--- config.mk ---
export PLATFORM = ihp-sg13g2
export DESIGN_NAME = rns_forward_converter
export DESIGN_NICKNAME = d
export VERILOG_FILES = /design/src/rtl/rns_forward_converter.sv
export SDC_FILE = /design/constraint.sdc
export NUM_CORES = 1
export LEC_CHECK = 0
export BUFFER_PORTS_ARGS = -buffer_cell sg13g2_buf_2
export CORE_AREA = 22 22 308 311
export CTS_CLUSTER_SIZE = 6
export DETAILED_ROUTE_END_ITERATION = 8
export DIE_AREA = 0 0 330 333
export PLACE_DENSITY = 0.95
export SLEW_MARGIN = 20
export SYNTH_ARGS = -nofsm -noshare
export SYNTH_HDL_FRONTEND = slang
export SYNTH_SLANG_ARGS = --single-unit
--- constraint.sdc ---
create_clock -name clk -period 6.1 [get_ports clk]
set_clock_uncertainty 0.1 [all_clocks]
set_input_delay 0.305 -clock clk [delete_from_list [all_inputs] [get_ports clk]]
set_output_delay 0.305 -clock clk [all_outputs]
set_load 0.03 [all_outputs]
--- src/rtl/rns_forward_converter.sv ---
// Iterative binary-to-RNS forward converter for the moduli {2^n-1, 2^n+1, 2^2n+1, 2^(2n+p)}.
// Consumes one n-bit chunk of X per cycle and keeps all three accumulators fully reduced.
module rns_forward_converter #(
  parameter int unsigned n = 20,
  parameter int unsigned p = 7
) (
  input  logic               clk,
  input  logic               rst_n,
  input  logic               in_valid,
  output logic               in_ready,
  input  logic [6*n+p-1:0]   X_in,
  output logic               out_valid,
  input  logic               out_ready,
  output logic [n-1:0]       R1,
  output logic [n:0]         R2,
  output logic [2*n:0]       R3,
  output logic [2*n+p-1:0]   R4
);

  localparam int unsigned XW = 6*n + p;
  localparam int unsigned K  = (XW + n - 1) / n;
  localparam int unsigned KN = K * n;
  localparam int unsigned IW = $clog2(K);
  localparam int unsigned W2 = n + 3;
  localparam int unsigned W3 = 2*n + 3;

  localparam logic [W2-1:0] M2 = (W2'(1) << n) + W2'(1);
  localparam logic [W3-1:0] M3 = (W3'(1) << (2*n)) + W3'(1);

  typedef enum logic [1:0] {IDLE, ACC, DONE} state_t;

  state_t            state_q, state_d;
  logic [KN-1:0]     sr_q, sr_d;
  logic [IW-1:0]     idx_q, idx_d;
  logic [n-1:0]      acc1_q, acc1_d;
  logic [n:0]        acc2_q, acc2_d;
  logic [2*n:0]      acc3_q, acc3_d;
  logic              in_ready_d, out_valid_d;
  logic [n-1:0]      r1_d;
  logic [n:0]        r2_d;
  logic [2*n:0]      r3_d;
  logic [2*n+p-1:0]  r4_d;

  logic [n-1:0]      chunk;
  logic [n:0]        s1;
  logic [n-1:0]      e1, a1_nxt;
  logic [W2-1:0]     s2p, s2m, a2;
  logic [n:0]        a2_nxt;
  logic [W3-1:0]     t3, s3p, s3m, a3;
  logic [2*n:0]      a3_nxt;

  // Per-chunk modular updates; chunk weights alternate sign mod m2 and follow a period-4 pattern mod m3
  always_comb begin
    chunk  = sr_q[n-1:0];
    s1     = {1'b0, acc1_q} + {1'b0, chunk};
    e1     = s1[n-1:0] + n'(s1[n]);
    a1_nxt = (e1 == {n{1'b1}}) ? '0 : e1;

    s2p = W2'(acc2_q) + W2'(chunk);
    s2m = W2'(acc2_q) - W2'(chunk);
    if (!idx_q[0]) a2 = (s2p >= M2) ? s2p - M2 : s2p;
    else           a2 = s2m[W2-1] ? s2m + M2 : s2m;
    a2_nxt = (n+1)'(a2);

    t3  = idx_q[0] ? (W3'(chunk) << n) : W3'(chunk);
    s3p = W3'(acc3_q) + t3;
    s3m = W3'(acc3_q) - t3;
    if (!idx_q[1]) a3 = (s3p >= M3) ? s3p - M3 : s3p;
    else           a3 = s3m[W3-1] ? s3m + M3 : s3m;
    a3_nxt = (2*n+1)'(a3);
  end

  // Next-state and register-input logic
  always_comb begin
    state_d     = state_q;
    sr_d        = sr_q;
    idx_d       = idx_q;
    acc1_d      = acc1_q;
    acc2_d      = acc2_q;
    acc3_d      = acc3_q;
    out_valid_d = out_valid;
    r1_d        = R1;
    r2_d        = R2;
    r3_d        = R3;
    r4_d        = R4;
    case (state_q)
      IDLE: begin
        if (in_valid && in_ready) begin
          sr_d    = KN'(X_in);
          r4_d    = X_in[2*n+p-1:0];
          acc1_d  = '0;
          acc2_d  = '0;
          acc3_d  = '0;
          idx_d   = '0;
          state_d = ACC;
        end
      end
      ACC: begin
        acc1_d = a1_nxt;
        acc2_d = a2_nxt;
        acc3_d = a3_nxt;
        sr_d   = sr_q >> n;
        idx_d  = idx_q + IW'(1);
        if (idx_q == IW'(K-1)) begin
          r1_d    = a1_nxt;
          r2_d    = a2_nxt;
          r3_d    = a3_nxt;
          idx_d   = '0;
          state_d = DONE;
        end
      end
      DONE: begin
        // out_valid trails entry into DONE by one cycle
        if (out_valid && out_ready) begin
          out_valid_d = 1'b0;
          state_d     = IDLE;
        end else begin
          out_valid_d = 1'b1;
        end
      end
      default: state_d = IDLE;
    endcase
    in_ready_d = (state_d == IDLE);
  end

  always_ff @(posedge clk or negedge rst_n) begin
    if (!rst_n) begin
      state_q   <= IDLE;
      sr_q      <= '0;
      idx_q     <= '0;
      acc1_q    <= '0;
      acc2_q    <= '0;
      acc3_q    <= '0;
      in_ready  <= 1'b1;
      out_valid <= 1'b0;
      R1        <= '0;
      R2        <= '0;
      R3        <= '0;
      R4        <= '0;
    end else begin
      state_q   <= state_d;
      sr_q      <= sr_d;
      idx_q     <= idx_d;
      acc1_q    <= acc1_d;
      acc2_q    <= acc2_d;
      acc3_q    <= acc3_d;
      in_ready  <= in_ready_d;
      out_valid <= out_valid_d;
      R1        <= r1_d;
      R2        <= r2_d;
      R3        <= r3_d;
      R4        <= r4_d;
    end
  end

endmodule
==> summary.md <==
| Metric | Value |
|---|---|
| First drt pass iteration count | 7 |
| Post-CTS Setup Bufs | 0 |
| Tap cells | 0 |
| Routed wire per std cell | 35.9 µm |
| First-pass GRT wire length | 223 mm |
| Area of the multi-input gates | 31100 µm² |
| Worst Max-Slew Pin Slew | 0.873 ns |
| TritonCTS clock tree | built |
| Core ar. | 82000 µm² |
| Die X | 330 µm |
| Cells after Synth | 4044 |
| RSZ-0062 raised after global routing | no |
| RePlAce Congestion | 0.581 |
| Hold Violations, Final | 0 |
| Die area | 110000 µm² |
| Gr ovfl total | 0 |
| I/O pins | 262 |
| Flops & latches, synth | 345 |
| FF-to-FF Start | sr_q[0]$_DFFE_PN0P_ |
| DRC viols | 0 |
| Clk root buf | buf_16 |
| Share of cells above drive strength 1 | 0.0844 |
| Mean Syn Cell Area | 13.0 µm² |
| Beginning of the worst hold path | X_in[125] |
| Initial antenna violation count | 0 |
| Port buffer count | 261 |
| Yosys warnings | 1 |
| Status | finished with violations |
| Sink Count | 345 |
| Starting Density | 0.640 |
| # diodes | 0 |
| Post-place setup slack | 1.61 ns |
| R2r setup slk | 1.18 ns |
| Most frequent cells in the layout | 518 x o21ai_1, 488 x nand2_1, 383 x buf_1 |
| Rows | 76 |
| Die Y | 333 µm |
| Synth Net Count | 4175 |
| Setup crit end kind | flip-flop |
| CTS max path bufs | 3 |
| Worst hold path type | primary input to flip-flop |
| GRT Overall Usage | 0.172 |
| Final min period | 4.92 ns |
| CP Max Fanout | 8 |
| Non-filler cells, final | 4312 |
| Max-fanout violation count | 1 |
| Setup tns final | 0 ns |
| Htree depth | 4 |
| Layout area overhead | 9.92% |
| Routed Antenna Nets | 0 |
| Worst EP required | 6.18 ns |
| Slew headroom | 0.652 |
| CTS clk-pin slew, worst paths | 0.02 ns |
| Startpoint types | flip-flop |
| Placed Cells | 4217 |
| Clock latency at the later pin of the worst-skew pair | 0.34 ns |
| Register area share after synthesis | 0.322 |
| Most common cell after layout, fill and taps aside | o21ai_1 |
| Synthesized area | 52500 µm² |
| Vias | 33800 |
| HPWL Detailed | 106 mm |
| Max Freq | 203 MHz |
| Worst hold path cell count | 3 |
| Detailed-route wire length | 155 mm |
| Vias per cell | 7.85 |
| Register Area | 16900 µm² |
| DR iter-0 viols | 4325 |
| Failing checks | fanout limit |
| Largest net degree at the start of global routing | 17 |
| Worst R2R End | acc1_q[5]$_DFFE_PN0P_ |
| Fillers | 3441 |
| Vias in the first global route | 30700 |
| Worst Setup Slack, final | 1.18 ns |
| MaxCap Viol Count | 0 |
| Final nets | 4438 |
| R2R cell count | 20 |
| CP arrival | 5.00 ns |
| Hold path endpoint | sr_q[125]$_DFFE_PN0P_ |
| Cts bufs inserted | 75 |
| Final cycle utilization of the critical path | 0.806 |
| CP Class | flip-flop to flip-flop |
| Slew Viols, Final | 0 |
| Final setup fails | 0 |
| Synth cell types | 36 |
-- per-stage QoR --
step	hold slack [ns]	util	instance area [µm²]
3_3_place_gp	0.169	0.656	53800
5_1_grt	0.00107	0.704	57800
2_1_floorplan	0.162	-	52500
6_report	0.0828	0.704	57800
4_1_cts	0.000510	0.701	57500
3_5_place_dp	0.174	0.656	53800
-- area by class of cell --
type / instances / area share
clock buffers: 82 / 0.0640
inverters: 134 / 0.0128
multi-input cells: 3094 / 0.538
flip-flops and latches: 345 / 0.293
repair buffers: 657 / 0.0928
-- kinds of logic after synthesis --
kind of cell	after synthesis	share of synthesized area
buffers and inverters	605	0.0872
xor gates and xnor gates	312	0.0862
and+or+nand+nor	1597	0.264
DFF	345	0.322
AOI/OAI and AO/OA	1075	0.203
muxes	110	0.0380
-- state kept, by name, summed over array words and instances, names as in the netlist --
register	cells
out_valid	1
state_q	2
R3	41
R4	47
R1	20
acc1_q	20
in_ready	1
acc3_q	41
R2	21
acc2_q	21
idx_q	3
sr_q	127
-- worst max-delay path, cell delays in order, from the launching register on --
cell	delay (ns)
dfrbpq_1	0.21
buf_1	0.18
buf_1	0.23
a21o_1	0.15
a221oi_1	0.25
o21ai_1	0.21
a221oi_1	0.48
a22oi_1	0.38
mux2_1	0.22
nor2_1	0.09
nand4_1	0.36
nor3_1	0.31
or2_1	0.20
a21oi_1	0.10
nor2_1	0.11
xnor2_1	0.20
nor4_2	0.28
nand2_1	0.18
nand2_1	0.17
buf_1	0.23
o21ai_1	0.12
-- synth_stat cells --
library cell    n  area [µm²]
and2_1        173        1570
xor2_1         71        1030
xnor2_1       241        3500
a21o_1         69         876
buf_1         369        2680
or2_1          41         372
inv_1         130         708
buf_2          74         671
nand4_1        54         588
inv_2           4        29.0
nand3_1       120        1090
dfrbpq_1      345       16900
or3_1          24         305
nand2b_1       84         762
o21ai_1       518        4700
nor3_1        101         916
nor2_2          1        10.9
nor2_1        282        2050
nor3_2          5        81.6
nand2_2         1        10.9
a22oi_1       123        1330
and3_1         45         572
buf_8          10         236
buf_4          18         261
nand3b_1       13         165
mux2_1        110        2000
a21oi_1       288        2610
or4_1          17         247
nand2_1       488        3540
nor4_2          7         152
a21oi_2         2        29.0
a221oi_1       75        1090
nor2b_2         1        12.7
nor4_1         46         501
and4_1         18         261
nor2b_1        76         689
-- worst max-delay path by stage --
stage | startpoint | slack [ns] | to | cells after the start
5_1_grt | sr_q[0]$_DFFE_PN0P_ | 0.96 | R1[13]$_DFFE_PN0P_ | 19
3_3_place_gp | idx_q[0]$_DFFE_PN0P_ | 1.78 | acc3_q[4]$_DFFE_PN0P_ | 22
2_1_floorplan | idx_q[0]$_DFFE_PN0P_ | 2.79 | R3[38]$_DFFE_PN0P_ | 26
6_report | sr_q[0]$_DFFE_PN0P_ | 1.18 | acc1_q[5]$_DFFE_PN0P_ | 20
4_1_cts | sr_q[0]$_DFFE_PN0P_ | 1.44 | acc1_q[2]$_DFFE_PN0P_ | 20
3_5_place_dp | idx_q[0]$_DFFE_PN0P_ | 1.61 | acc3_q[4]$_DFFE_PN0P_ | 22
-- layer usage --
layer / track usage / vias to the layer above / part of all wire / wire length (µm)
Metal3: 0.253 / 3584 / 0.40 / 62200
Metal1: - / 14600 / - / -
Metal2: 0.402 / 15400 / 0.40 / 62400
Metal5: 0.00307 / - / 0.013 / 1970
Metal4: 0.0515 / 291 / 0.18 / 28200
-- timing repair --
item,CTS,global route
hold endpoints to repair,0,13
resized for setup,0,0
hold buffers,0,13
Power is not shown: default switching activity piles up to over one toggle a cycle in this logic, so the estimate is an artifact.
